$ cat config.mk
export PLATFORM = asap7
export DESIGN_NAME = motion_encoder_flat
export DESIGN_NICKNAME = d
export VERILOG_FILES = /design/src/rtl/motion_encoder_if.sv /design/src/rtl/motion_encoder.sv /design/src/flat_wrapper.sv
export SDC_FILE = /design/constraint.sdc
export NUM_CORES = 1
export LEC_CHECK = 0
export ABC_AREA = 1
export BUFFER_PORTS_ARGS = -buffer_cell BUFx2_ASAP7_75t_R
export CAP_MARGIN = 5
export CELL_PAD_IN_SITES_DETAIL_PLACEMENT = 0
export CELL_PAD_IN_SITES_GLOBAL_PLACEMENT = 1
export CORE_ASPECT_RATIO = 2
export CORE_UTILIZATION = 35
export CORNER = WC
export DETAILED_ROUTE_END_ITERATION = 6
export PLACE_DENSITY = 0.68
export SLEW_MARGIN = 10
export SYNTH_ARGS = -nofsm -noshare
export SYNTH_HDL_FRONTEND = slang
export SYNTH_SLANG_ARGS = --single-unit
$ cat constraint.sdc
# times in ps, capacitances in fF
create_clock -name frame_clk -period 1320 [get_ports frame_clk]
set_input_delay 132 -clock frame_clk [delete_from_list [all_inputs] [get_ports frame_clk]]
set_output_delay 132 -clock frame_clk [all_outputs]
set_load 2 [all_outputs]
$ cat src/rtl/motion_encoder_if.sv
`default_nettype none
// ============================================================================
//  Module   : motion_encoder_if
//  Brief    : Key-state input and registered motion-word output bundle.
//  Revision : 1.0  initial release
// ============================================================================
interface motion_encoder_if;
    logic        enable;
    logic [31:0] keys;
    logic [15:0] keycode;
    logic        select_pulse;
    logic        moving;

    modport master (output enable, keys, input keycode, select_pulse, moving);
    modport slave  (input enable, keys, output keycode, select_pulse, moving);
endinterface
`default_nettype wire

$ cat src/rtl/motion_encoder.sv
`default_nettype none
// ============================================================================
//  Module   : motion_encoder
//  Brief    : HID key slots to per-frame X/Y step with hold-then-ramp speed.
//  Revision : 1.0  initial release
// ============================================================================
module motion_encoder #(
    parameter int START_SPEED = 1,
    parameter int HOLD_FRAMES = 8,
    parameter int RAMP_PERIOD = 4,
    parameter int MAX_SPEED   = 8
) (
    input  logic             frame_clk,
    input  logic             Reset,
    motion_encoder_if.slave  bus
);

    localparam int c_CNT_MAX = (HOLD_FRAMES > RAMP_PERIOD) ? HOLD_FRAMES : RAMP_PERIOD;
    localparam int c_CNT_W   = $clog2(c_CNT_MAX + 1);
    localparam logic [c_CNT_W-1:0] c_HOLD  = c_CNT_W'(HOLD_FRAMES);
    localparam logic [c_CNT_W-1:0] c_RAMP  = c_CNT_W'(RAMP_PERIOD);
    localparam logic [c_CNT_W-1:0] c_ONE   = c_CNT_W'(1);
    localparam logic [6:0]         c_START = 7'(START_SPEED);
    localparam logic [6:0]         c_MAX   = 7'(MAX_SPEED);

    typedef enum logic [1:0] {
        S_IDLE = 2'd0,
        S_HOLD = 2'd1,
        S_RAMP = 2'd2
    } axis_state_t;

    function automatic logic key_held(input logic [31:0] k, input logic [7:0] code);
        logic hit;
        hit = 1'b0;
        for (int i = 0; i < 4; i++) begin
            if (k[8*i +: 8] == code) hit = 1'b1;
        end
        return hit;
    endfunction

    logic        w_enable;
    logic [31:0] w_keys;
    logic [1:0]  w_dir_pos;
    logic [1:0]  w_dir_neg;
    logic        w_sel;
    logic [15:0] w_keycode_nxt;

    logic [15:0] r_keycode;
    logic        r_moving;
    logic        r_select;
    logic        r_sel_prev;

    assign w_enable = bus.enable;
    assign w_keys   = bus.keys;

    // Index 0 is the X axis (Right positive), index 1 the Y axis (Down positive).
    always_comb begin
        w_dir_pos[0] = key_held(w_keys, 8'h07) | key_held(w_keys, 8'h4F);
        w_dir_neg[0] = key_held(w_keys, 8'h04) | key_held(w_keys, 8'h50);
        w_dir_pos[1] = key_held(w_keys, 8'h16) | key_held(w_keys, 8'h51);
        w_dir_neg[1] = key_held(w_keys, 8'h1A) | key_held(w_keys, 8'h52);
        w_sel        = key_held(w_keys, 8'h2C) | key_held(w_keys, 8'h28);
    end

    generate
        for (genvar a = 0; a < 2; a++) begin : g_axis
            axis_state_t         r_state, w_state_nxt;
            logic [6:0]          r_speed, w_speed_nxt, w_speed_inc;
            logic [c_CNT_W-1:0]  r_cnt, w_cnt_nxt;
            logic                r_neg, w_neg_nxt;
            logic                w_active;

            always_ff @(posedge frame_clk or posedge Reset) begin
                if (Reset) begin
                    r_state <= S_IDLE;
                    r_speed <= '0;
                    r_cnt   <= '0;
                    r_neg   <= 1'b0;
                end else begin
                    r_state <= w_state_nxt;
                    r_speed <= w_speed_nxt;
                    r_cnt   <= w_cnt_nxt;
                    r_neg   <= w_neg_nxt;
                end
            end

            always_comb begin
                w_active    = w_dir_pos[a] ^ w_dir_neg[a];
                w_speed_inc = (r_speed >= c_MAX) ? c_MAX : r_speed + 7'd1;
                w_state_nxt = S_IDLE;
                w_speed_nxt = '0;
                w_cnt_nxt   = '0;
                w_neg_nxt   = 1'b0;
                if (w_enable && w_active) begin
                    w_neg_nxt = w_dir_neg[a];
                    // A fresh press or a reversal both restart the hold window.
                    if (r_state == S_IDLE || w_dir_neg[a] != r_neg) begin
                        w_state_nxt = S_HOLD;
                        w_speed_nxt = c_START;
                        w_cnt_nxt   = c_ONE;
                    end else if (r_state == S_HOLD) begin
                        if (r_cnt == c_HOLD) begin
                            w_state_nxt = S_RAMP;
                            w_speed_nxt = w_speed_inc;
                            w_cnt_nxt   = c_ONE;
                        end else begin
                            w_state_nxt = S_HOLD;
                            w_speed_nxt = r_speed;
                            w_cnt_nxt   = r_cnt + c_ONE;
                        end
                    end else begin
                        w_state_nxt = S_RAMP;
                        if (r_cnt == c_RAMP) begin
                            w_speed_nxt = w_speed_inc;
                            w_cnt_nxt   = c_ONE;
                        end else begin
                            w_speed_nxt = r_speed;
                            w_cnt_nxt   = r_cnt + c_ONE;
                        end
                    end
                end
            end

            assign w_keycode_nxt[8*a +: 8] = (w_state_nxt == S_IDLE) ? 8'h00 :
                                             w_neg_nxt ? 8'(~{1'b0, w_speed_nxt} + 8'd1) :
                                                         {1'b0, w_speed_nxt};
        end
    endgenerate

    // Select history keeps tracking while disabled so a held key never pulses on enable.
    always_ff @(posedge frame_clk or posedge Reset) begin
        if (Reset) begin
            r_keycode  <= '0;
            r_moving   <= 1'b0;
            r_select   <= 1'b0;
            r_sel_prev <= 1'b0;
        end else begin
            r_keycode  <= w_keycode_nxt;
            r_moving   <= |w_keycode_nxt;
            r_select   <= w_enable & w_sel & ~r_sel_prev;
            r_sel_prev <= w_sel;
        end
    end

    assign bus.keycode      = r_keycode;
    assign bus.moving       = r_moving;
    assign bus.select_pulse = r_select;

endmodule
`default_nettype wire

$ cat src/flat_wrapper.sv
// flat-port wrapper written by rule: the top's interface ports become plain ports
module motion_encoder_flat 
#(
    parameter int START_SPEED = 1,
    parameter int HOLD_FRAMES = 8,
    parameter int RAMP_PERIOD = 4,
    parameter int MAX_SPEED   = 8
)
  (frame_clk, Reset, bus_enable, bus_keys, bus_keycode, bus_select_pulse, bus_moving);
  motion_encoder_if bus_i ();
  input  logic frame_clk;
  input  logic Reset;
  input wire logic [$bits(bus_i.enable)-1:0] bus_enable;
  input wire logic [$bits(bus_i.keys)-1:0] bus_keys;
  output wire logic [$bits(bus_i.keycode)-1:0] bus_keycode;
  output wire logic [$bits(bus_i.select_pulse)-1:0] bus_select_pulse;
  output wire logic [$bits(bus_i.moving)-1:0] bus_moving;
  assign bus_i.enable = bus_enable;
  assign bus_i.keys = bus_keys;
  assign bus_keycode = bus_i.keycode;
  assign bus_select_pulse = bus_i.select_pulse;
  assign bus_moving = bus_i.moving;
  motion_encoder #(.START_SPEED(START_SPEED), .HOLD_FRAMES(HOLD_FRAMES), .RAMP_PERIOD(RAMP_PERIOD), .MAX_SPEED(MAX_SPEED)) u_core (.frame_clk(frame_clk), .Reset(Reset), .bus(bus_i));
endmodule
==> results of run 1 <==
-- layer usage --
layer,up-vias,wire [µm],GRT usage (%)
M1,1609,-,-
M2,2014,305,9.27
M3,87,673,16.0
M4,27,39,0.991
M5,0,38,2.23
M6,0,0,0
M7,-,0,0
-- worst paths after layout --
check                                     startpoint                          end  slack (ps)  depth (start not counted)
setup / recovery           u_core.g_axis[0].r_cnt[0]        u_core.bus.keycode[4]         739                         11
hold / removal                                 Reset        u_core.bus.keycode[4]          61                          2
setup reg to reg           u_core.g_axis[0].r_cnt[0]        u_core.bus.keycode[4]         739                         11
hold reg to reg                    u_core.r_sel_prev      u_core.bus.select_pulse          90                          1
max in group asynchronous                      Reset  u_core.g_axis[1].r_speed[6]        1094                          3
min in group frame_clk                    bus_enable      u_core.bus.select_pulse          78                          2
-- flip-flops by register name (all words and copies together), names as in the netlist --
signal,cells
u_core.bus.keycode,14
u_core.bus.moving,1
u_core.bus.select_pulse,1
u_core.g_axis.r_cnt,8
u_core.g_axis.r_neg,2
u_core.g_axis.r_speed,14
u_core.g_axis.r_state,4
u_core.r_sel_prev,1
-- cells in the mapped netlist --
| master | number |
|---|---|
| AND2x4 | 1 |
| AOI211x1 | 4 |
| OR2x2 | 2 |
| XNOR2x1 | 4 |
| OR3x1 | 1 |
| NAND2x1 | 86 |
| AND5x1 | 4 |
| AO21x1 | 5 |
| TIEHIx1 | 1 |
| AND2x2 | 20 |
| OR4x1 | 1 |
| NOR2x2 | 19 |
| BUFx6f | 1 |
| INVx1 | 82 |
| OA21x2 | 6 |
| AOI21x1 | 15 |
| AND4x1 | 3 |
| XOR2x2 | 9 |
| NAND3x1 | 4 |
| AND3x1 | 6 |
| OAI22x1 | 7 |
| INVx2 | 19 |
| DFFASRHQNx1 | 45 |
| OAI21x1 | 17 |
| NAND2x2 | 14 |
| BUFx2 | 4 |
| BUFx3 | 1 |
| NOR2x1 | 99 |
| INVx4 | 1 |
| XNOR2x2 | 1 |
| NOR3x1 | 6 |
| AOI22x1 | 1 |
| XOR2x1 | 1 |
-- worst max-delay path, delay by kind of cell (launching register included) --
family	cells	cell delay (ps)
compound gates	3	86
xor+xnor	1	53
buf+inv	1	48
flops	1	115
simple gates	6	250
-- power breakdown --
part	leakage (nW)	internal (mW)	switching (mW)
logic	587	0.00377	0.00839
clock network	19.1	0.0118	0.0101
registers	81.0	0.0174	0.000175
total	687	0.0330	0.0187
-- layout make-up --
| class | count | area share, % |
|---|---|---|
| Tie cell | 45 | 2.90 |
| Multi-Input combinational cell | 336 | 52.0 |
| Inverter | 102 | 7.07 |
| Sequential cell | 45 | 25.1 |
| Clock buffer | 8 | 1.57 |
| Tap cell | 132 | 5.67 |
| Timing Repair Buffer | 53 | 5.69 |
-- cells by family after synthesis --
| kind of cell | synth area share [%] |
|---|---|
| AOI/OAI and AO/OA | 11.5 |
| xor gates and xnor gates | 4.30 |
| buffers and inverters | 9.20 |
| DFF | 29.6 |
| other | 0.0758 |
| and+or+nand+nor | 45.3 |
-- stage by stage --
step	setup WS [ps]	cells	utilization (%)	hold slack (ps)
after floorplan	747	534	-	86.0
after global placement	667	713	41.6	88.3
after detailed placement	665	713	41.6	91.2
after CTS	737	721	42.2	60.5
after global routing	715	721	42.2	60.2
final	739	721	42.2	60.8
==> results.md, run 1 <==
- Outcome: complete, no violations
- Total Routing Usage GR: 6.04%
- Nets: 623
- Global-route wire length before repair: 1720 µm
- Most frequent cells in the layout: 99 x NOR2x1, 86 x NAND2x1, 81 x INVx1
- Hold_buf cts: 0
- Netlist cell types: 33
- Ant diodes: 0
- Clock buffer depth: 2
- Routed wire length: around 1100 µm
- Post_cts resized: 0
- Ys Warns: 1
- Clock Latency Late Sink: ~84 ps
- Yosys reg bits: 45
- Sum Neg Setup Slack: 0 ps
- Worst setup EP type: flip-flop
- Root Buffer: BUFx4
- Max incr delay on CP: 115 ps
- IO buf count: between 50 and 60
- DRT iter0 DRCs: 20
- Actual slew at the worst max-slew pin: 213 ps
- Sequential cell area: 17.1 µm²
- Mean post-synth cell area: ~0.12 µm²
- Initial core utilization: 35.9%
- Max-cap violation count: 0
- Final setup fails: 0
- RSZ-0062 raised after global routing: false
- Number of global-route vias before repair: 3,865
- Postcts setup bufs: 0
- Core region area: ~160 µm²
- DP Wirelength: 950 µm
- Setup Crit Path Kind: flip-flop to flip-flop
- Critical Path AT: 638 ps
- Share of cells above drive strength 1: 26.1%
- Residual DRC: 0
- CP required: 1377 ps
- Fin crit period: 581 ps
- Critical path, cell by cell: AND2x2 > AOI21x1 > NOR2x1 > INVx2 > NAND2x1 > OAI21x1 > NAND3x1 > AOI21x1 > NOR2x1 > NOR2x1 > XOR2x2
- Worst-path maximum fanout: 6
- Die ar.: between 200 and 250 µm²
- Clk slew on worst S/H paths: 39 ps
- Fillers: 897
- Overall Power: 0.0524 mW
- Worst Hold Class: input pin to async pin
- CP max-delay cell: DFFASRHQNx1
- P&R area growth vs syn: 17.7%
- Area of the multi-input gates: 35.3 µm²
- Die Height: 20.2 µm
- P_leak: about 690 nW
- CTS H-tree depth: 2
- Worst Clk Skew: 6.42 ps
- Final worst path period share: 44.0%
- CTS tree: done
- Synth Instances: 490
- Mapped cell area: around 58 µm²
- CTS Buf Count: 5
- Synth area leaders: DFFASRHQNx1 30%, NOR2x1 15%, NAND2x1 13%
- Antenna-violating nets left: 0
- Post-DP Area: 66.8 µm²
- Vias/cell: 5.18
- Post-DR wirelength/cell: 1.46 µm
- DR pass1 iterations: 3
- TritonCTS Sinks: 45
- Max Fclk: 1720 MHz
- Final instance area: 67.9 µm²
- Largest net degree at the start of global routing: 33
- Cell row count: between 60 and 70
- Slew headroom: approximately a third
- Cell taking the most area after synthesis: DFFASRHQNx1
- Via Count: 3,737
- Max VDD drop: 0.288 mV
- Commonest non-fill, non-tap cell in the layout: NOR2x1
- Total congestion overflow: 0
- Max-slew violations: 0
- Final Hold Fails: 0
- Post-synth top area share: 29.6%
- Seq/Total Area, Yosys: between 20% and 30%
- I/O pin total: 53
- Setup crit start kind: flip-flop
- Die width: between 10 and 15 µm
- CP most frequent cell: NOR2x1
- Pwr/cell area: 771 nW/µm²
- GPL Wtd Cong: between 0.5 and 0.6
Note: power is estimated with default switching activity, not from simulation.
==> inputs of run 2 (changes only) <==
Settings changed: ABC_AREA 1 to 0, PLACE_DENSITY 0.68 to 0.7.
Clock period 1320 ps to 528 ps, I/O delays scaled along.
==> results.md, run 2 <==
- Commonest non-fill, non-tap cell in the layout: BUFx2
- Pwr/cell area: 1860 nW/µm² (+140%)
- Routed wire length: 1100 µm (+4.3%)
- Mean post-synth cell area: 0.131 µm² (+11%)
- Worst Clk Skew: 5.52 ps (-0.896 ps)
- Final instance area: 61.2 µm² (-9.8%)
- Die Height: 18.5 µm (-8.4%)
- I/O pin total: 53 (unchanged)
- DRT iter0 DRCs: 72 (+260%)
- Actual slew at the worst max-slew pin: 142 ps (-70.7 ps)
- M2 capacity usage during global routing: 10.7% (+1.4 points)
- Synth Instances: 363 (-26%)
- Max-cap violation count: 0 (unchanged)
- Worst path top cell family by delay: compound AO/OA/AOI/OAI gates
- Initial core utilization: 35.9% (about the same)
- Clk slew on worst S/H paths: 41 ps (+2 ps)
- DP Wirelength: 956 µm (+0.59%)
- Critical path, cell by cell: INVx1 > AND4x2 > OA21x2 > XNOR2x2 > AOI22x1 > AO211x2 > INVx4 > OA31x2 > XOR2x2
- GPL Wtd Cong: 0.554 (+2.7%)
- Outcome: complete, no violations
- Finished Layout Cells: 639 (-11%)
- Ys Warns: 1 (unchanged)
- Mapped cell area: 47.4 µm² (-18%)
- Core region area: 132 µm² (-18%)
- Setup crit start kind: flip-flop
- Seq/Total Area, Yosys: 36.0% (+6.4 points)
- Die width: 10.2 µm (-7.7%)
- M3 GRT Util: 20.5% (+4.5 points)
- Clock buffer depth: 2 (unchanged)
- RSZ-0062 raised after global routing: true
- Post-DR wirelength/cell: 1.72 µm (+18%)
- Global-route wire length before repair: 1770 µm (+2.8%)
- FFs w/ async S/R, synth: 100% (unchanged)
- CP max-delay cell: DFFASRHQNx1
- IO buf count: 52 (unchanged)
- Largest net degree at the start of global routing: 27 (-18%)
- Fin Hold WS: 17.3 ps (-43.5 ps)
- Antenna-violating nets left: 0 (unchanged)
- Worst Hold Class: input pin to async pin
- Fillers: 757 (-16%)
- Most common cell in the netlist: INVx1
- CTS Buf Count: 5 (unchanged)
- Fin crit period: 525 ps (-56.9 ps)
- GR M4 Demand/Resource: 1.89% (+0.90 points)
- Overall Power: 0.114 mW (+120%)
- Ant diodes: 0 (unchanged)
- Vias/cell: 5.88 (+13%)
- Via Count: 3,758 (+0.56%)
- DR pass1 iterations: 4 (+1)
- Final setup fails: 0 (unchanged)
- Residual DRC: 0 (unchanged)
- CP required: 587 ps (-789 ps)
- R2R Setup Slk: 3 ps (-735 ps)
- Most frequent cells in the layout: 105 x BUFx2, 71 x INVx1, 45 x DFFASRHQNx1, 45 x TIEHIx1, 22 x OR4x1
- P&R area growth vs syn: 29.2%
- Cell row count: 60 (-9.1%)
- Cell taking the most area after synthesis: DFFASRHQNx1
- Root Buffer: BUFx4
- Worst-path maximum fanout: 7 (+1)
- Post-synth top area share: 36.0% (+6.4 points)
- Synth area leaders: DFFASRHQNx1 36%, INVx1 6.6%, OR4x1 4.7%
- Post-synth top cells: 72 x INVx1, 45 x DFFASRHQNx1, 22 x OR4x1, 21 x AND3x1, 19 x AND4x1
- Post-DP Area: 60.1 µm² (-10%)
- Setup Crit Path Kind: flip-flop to flip-flop
- Netlist cell types: 39 (+18%)
- Final worst path period share: 99.3% (+55 points)
- CTS tree: done
- P_leak: 714 nW (+3.9%)
- Total congestion overflow: 0 (unchanged)
- Final Hold Fails: 0 (unchanged)
- Worst setup EP type: flip-flop
- Total Routing Usage GR: 7.54% (+1.5 points)
- Max VDD drop: 1.10 mV (+280%)
- Max incr delay on CP: 101 ps (-15 ps)
- Sum Neg Setup Slack: 0 ps (unchanged)
- CP Buf/Inv Count: 2 (+1)
- Most used DFF post-synth: DFFASRHQNx1
- Max-slew violations: 0 (unchanged)
- Slew headroom: 55.5% (+22 points)
- Max Fclk: 1910 MHz (+11%)
- Yosys reg bits: 45 (unchanged)
- Placed insts: 626 (-12%)
- Number of global-route vias before repair: 3,876 (+0.28%)
- Share of cells above drive strength 1: 38.3% (+12 points)
- CTS H-tree depth: 2 (unchanged)
- TritonCTS Sinks: 45 (unchanged)
- Die ar.: 189 µm² (-15%)
- Clock Latency Late Sink: 85 ps (about the same)
- GRT Max-Usage Layer: M3
- Critical Path AT: 584 ps (-54 ps)
- Nets: 553 (-11%)
## run 2: cell types whose count changed after synthesis, sizes merged, moves of 7 or more
cell and change:
OR4 +21, OAI22 -7, AND4 +17, OR5 +12, OA21 +10, OR3 +13, INV -27, OAI21 -12
AOI21 -12, AND2 -10, NOR2 -105, AND3 +18, NAND2 -84
## run 2: cells by family after synthesis
group	count (synthesis)	synth area share (%)
AOI/OAI and AO/OA	57	15.3
xor gates and xnor gates	23	7.85
buffers and inverters	84	8.80
DFF	45	36.0
other	1	0.0923
and+or+nand+nor	153	32.0
## run 2: cell type report
cell class / instances / area [µm²] / area share (%)
tie cells: 45 / 1.97 / 3.22
clock inverters: 3 / 0.262 / 0.429
flip-flops and latches: 45 / 17.1 / 27.9
inverters: 75 / 3.38 / 5.53
clock buffers: 5 / 0.510 / 0.834
multi-input cells: 233 / 26.1 / 42.7
repair buffers: 113 / 8.41 / 13.7
well taps: 120 / 3.50 / 5.72
## run 2: worst paths after layout
kind / from / to / cells past startpoint
max: u_core.g_axis[0].r_cnt[3] / u_core.bus.keycode[4] / 9
min: Reset / u_core.g_axis[1].r_speed[3] / 3
max reg2reg: u_core.g_axis[0].r_cnt[3] / u_core.bus.keycode[4] / 9
min reg2reg: u_core.r_sel_prev / u_core.bus.select_pulse / 1
max in group asynchronous: Reset / u_core.bus.keycode[1] / 4
min in group frame_clk: bus_enable / u_core.bus.select_pulse / 3
## run 2: metal layers
layer	wire, µm	part of all wire [%]	vias to the layer above
M7	0	0	-
M2	288	26	2062
M1	-	-	1536
M5	29	2.6	0
M4	57	5.2	31
M6	0	0	0
M3	725	66	129
## run 2: report_power, final
group,internal (mW),switching [mW],leakage (nW)
Clock,0.0158,0.0276,12.5
Combinational,0.0110,0.0149,620
Sequential,0.0436,0.000448,81.0
## run 2: worst register-to-register path: stages, from the launching register on
cell and delay [ps]:
DFFASRHQNx1 101, INVx1 26, AND4x2 66, OA21x2 54
XNOR2x2 63, AOI22x1 28, AO211x2 56, INVx4 19
OA31x2 39, XOR2x2 48
## run 2: metrics by stage
step                      worst slack, ps  util [%]
final                                3.49      46.3
after global routing                -10.6      46.3
after CTS                            1.61      46.2
after detailed placement            -13.0      45.5
after global placement              -9.11      45.5
after floorplan                      7.91         -
## run 2: timing repair
action | 4_1_cts | 5_1_grt
hold buffers | 2 | 0
setup endpoints to repair | 2 | 3
endpoints found under the hold margin | 20 | 0
pin swaps | 1 | 6
cloned | 0 | 0
setup buffers | 0 | 3
resized for setup | 1 | 0
==> inputs of run 3 (changes only) <==
Settings changed: PLACE_DENSITY 0.7 to default, PLACE_DENSITY_LB_ADDON from default to 0.1.
==> results.md, run 3 (synthesis results as in run 2) <==
- Outcome: complete, no violations
- Initial core utilization: 35.9% (unchanged)
- TritonCTS Sinks: 45 (unchanged)
- Antenna-violating nets left: 0 (unchanged)
- Worst setup EP type: flip-flop
- Die ar.: 189 µm² (unchanged)
- Clock share of power: 41.4% (+3.4 points)
- P&R area growth vs syn: 30.4%
- P_leak: 723 nW (+1.3%)
- Overall Power: 0.121 mW (+6.4%)
- R2R depth: 8 (-1)
- Global-route wire length before repair: 1830 µm (+3.2%)
- Actual slew at the worst max-slew pin: 182 ps (+39.8 ps)
- Core region area: 132 µm² (unchanged)
- Critical Path AT: 606 ps (+22 ps)
- Origin of the critical flop-to-flop path: u_core.g_axis[0].r_state[0]
- Total Routing Usage GR: 7.79% (+0.25 points)
- Total congestion overflow: 0 (unchanged)
- Slew headroom: 43.1% (-12 points)
- Finished Layout Cells: 646 (+1.1%)
- Sequential cell area: 17.1 µm² (unchanged)
- Max VDD drop: 1.21 mV (+11%)
- Sequential group share of total power: 36.3% (-2.4 points)
- DP Wirelength: 988 µm (+3.3%)
- Share of cells above drive strength 1: 39.2% (+0.82 points)
- I/O pin total: 53 (unchanged)
- Via Count: 3,830 (+1.9%)
- Number of global-route vias before repair: 3,855 (-0.54%)
- DR WL M4: 30 µm (-47%)
- Critical path, cell by cell: BUFx3 > OA211x2 > OA21x2 > OR4x1 > OR3x1 > OA211x2 > AND4x1 > OR4x1
- Residual DRC: 0 (unchanged)
- Die width: 10.2 µm (unchanged)
- Largest net degree at the start of global routing: 28 (+3.7%)
- GPL Wtd Cong: 0.573 (+3.4%)
- Final worst path period share: 99.7% (+0.32 points)
- M3 wire len: 747 µm (+3.0%)
- Worst Hold Class: input pin to async pin
- Max incr delay on CP: 106 ps (+6 ps)
- Sum Neg Setup Slack: 0 ps (unchanged)
- Area of the multi-input gates: 26.1 µm² (unchanged)
- Setup Crit Path Kind: flip-flop to flip-flop
- Cell row count: 60 (unchanged)
- Max-slew violations: 0 (unchanged)
- Fin crit period: 526 ps (+1.68 ps)
- Wire length on M2: 332 µm (+15%)
- R2R Setup Slk: 2 ps (-2 ps)
- Pwr/cell area: 1960 nW/µm² (+5.5%)
- Nets: 560 (+1.3%)
- Final Hold Fails: 0 (unchanged)
- CP max-delay cell: DFFASRHQNx1
- CTS tree: done
- Fillers: 782 (+3.3%)
- Switching share of power: 36.6% (-1.1 points)
- Comb power frac: 22.3% (-1.0 points)
- Pint: 0.0762 mW (+8.4%)
- CP required: 608 ps (+21 ps)
- Routed wire length: 1160 µm (+5.4%)
- Clock Latency Late Sink: 85 ps (about the same)
- Fin Hold WS: 4.56 ps (-12.7 ps)
- Final setup fails: 0 (unchanged)
- CTS H-tree depth: 2 (unchanged)
- DRT iter0 DRCs: 73 (+1.4%)
- Worst-path maximum fanout: 5 (-2)
- Clk slew on worst S/H paths: 43 ps (+2 ps)
- NetSw: 0.0443 mW (+3.2%)
- Most frequent cells in the layout: 115 x BUFx2, 71 x INVx1, 45 x DFFASRHQNx1, 45 x TIEHIx1, 22 x OR4x1
- Max Fclk: 1900 MHz (-0.32%)
- Post-DR wirelength/cell: 1.80 µm (+4.3%)
- Vias/cell: 5.93 (+0.81%)
- Die Height: 18.5 µm (unchanged)
- R2r endpoint: u_core.bus.keycode[5]
- Post-layout util: 46.8% (+0.42 points)
- Commonest non-fill, non-tap cell in the layout: BUFx2
- Max-cap violation count: 0 (unchanged)
- Placed insts: 633 (+1.1%)
- CTS Buf Count: 5 (unchanged)
- Root Buffer: BUFx4
- Clock buffer depth: 2 (unchanged)
- Ant diodes: 0 (unchanged)
- DR pass1 iterations: 4 (unchanged)
- RSZ-0062 raised after global routing: true
- Setup crit start kind: flip-flop
- Worst Clk Skew: 6.72 ps (+1.20 ps)
- IO buf count: 52 (unchanged)
run 3: final cells by class:
class / instances / area share [%]
Clock inverter: 2 / 0.330
Clock buffer: 6 / 1.16
Tap cell: 120 / 5.66
Inverter: 75 / 5.48
Tie cell: 45 / 3.19
Sequential cell: 45 / 27.6
Multi-Input combinational cell: 233 / 42.3
Timing Repair Buffer: 120 / 14.3
run 3: power by group through the flow:
stage	Clock, mW	Combinational, mW	Sequential [mW]
6_report	0.0502	0.0270	0.0441
5_1_grt	0.0531	0.0284	0.0441
4_1_cts	0.0512	0.0267	0.0441
3_5_place_dp	0	0.0267	0.0456
3_3_place_gp	0	0.0265	0.0456
2_1_floorplan	0	0.0139	0.0456
run 3: per-layer routing:
metal | global-route usage, % | part of all wire [%] | up-vias
M7 | 0 | 0 | -
M6 | 0 | 0 | 0
M5 | 3.00 | 4.2 | 0
M4 | 0.978 | 2.6 | 37
M3 | 20.7 | 64 | 122
M2 | 12.0 | 29 | 2121
M1 | - | - | 1550
run 3: worst max-delay path by stage:
stage / startpoint / end / cells after the start
after floorplan: u_core.g_axis[0].r_state[0] / u_core.bus.keycode[4] / 9
after global routing: u_core.g_axis[0].r_cnt[3] / u_core.bus.keycode[4] / 9
after detailed placement: bus_keys[5] / u_core.bus.keycode[4] / 10
final: u_core.g_axis[0].r_state[0] / u_core.bus.keycode[5] / 8
after global placement: bus_keys[1] / u_core.bus.keycode[4] / 10
after CTS: u_core.g_axis[0].r_cnt[3] / u_core.bus.keycode[4] / 9
run 3: critical path, delay by kind of cell, from the launching register on:
kind,cells,cell delay [ps]
DFF,1,106
and+or+nand+nor,4,205
AOI/OAI and AO/OA,3,170
buffers and inverters,1,41
run 3: metrics by stage:
step | cell area, µm² | worst slack (ps)
after global placement | 60.5 | -16.1
final | 61.8 | 1.81
after floorplan | 49.3 | 7.91
after detailed placement | 60.5 | -19.0
after global routing | 61.8 | -9.65
after CTS | 61.5 | -1.88
run 3: timing repair:
action / in CTS / in global routing
hold buffers: 0 / 0
resized for setup: 1 / 0
endpoints found under the setup margin: 3 / 3
setup buffers: 1 / 4
pin swaps: 1 / 3
cloned: 0 / 0
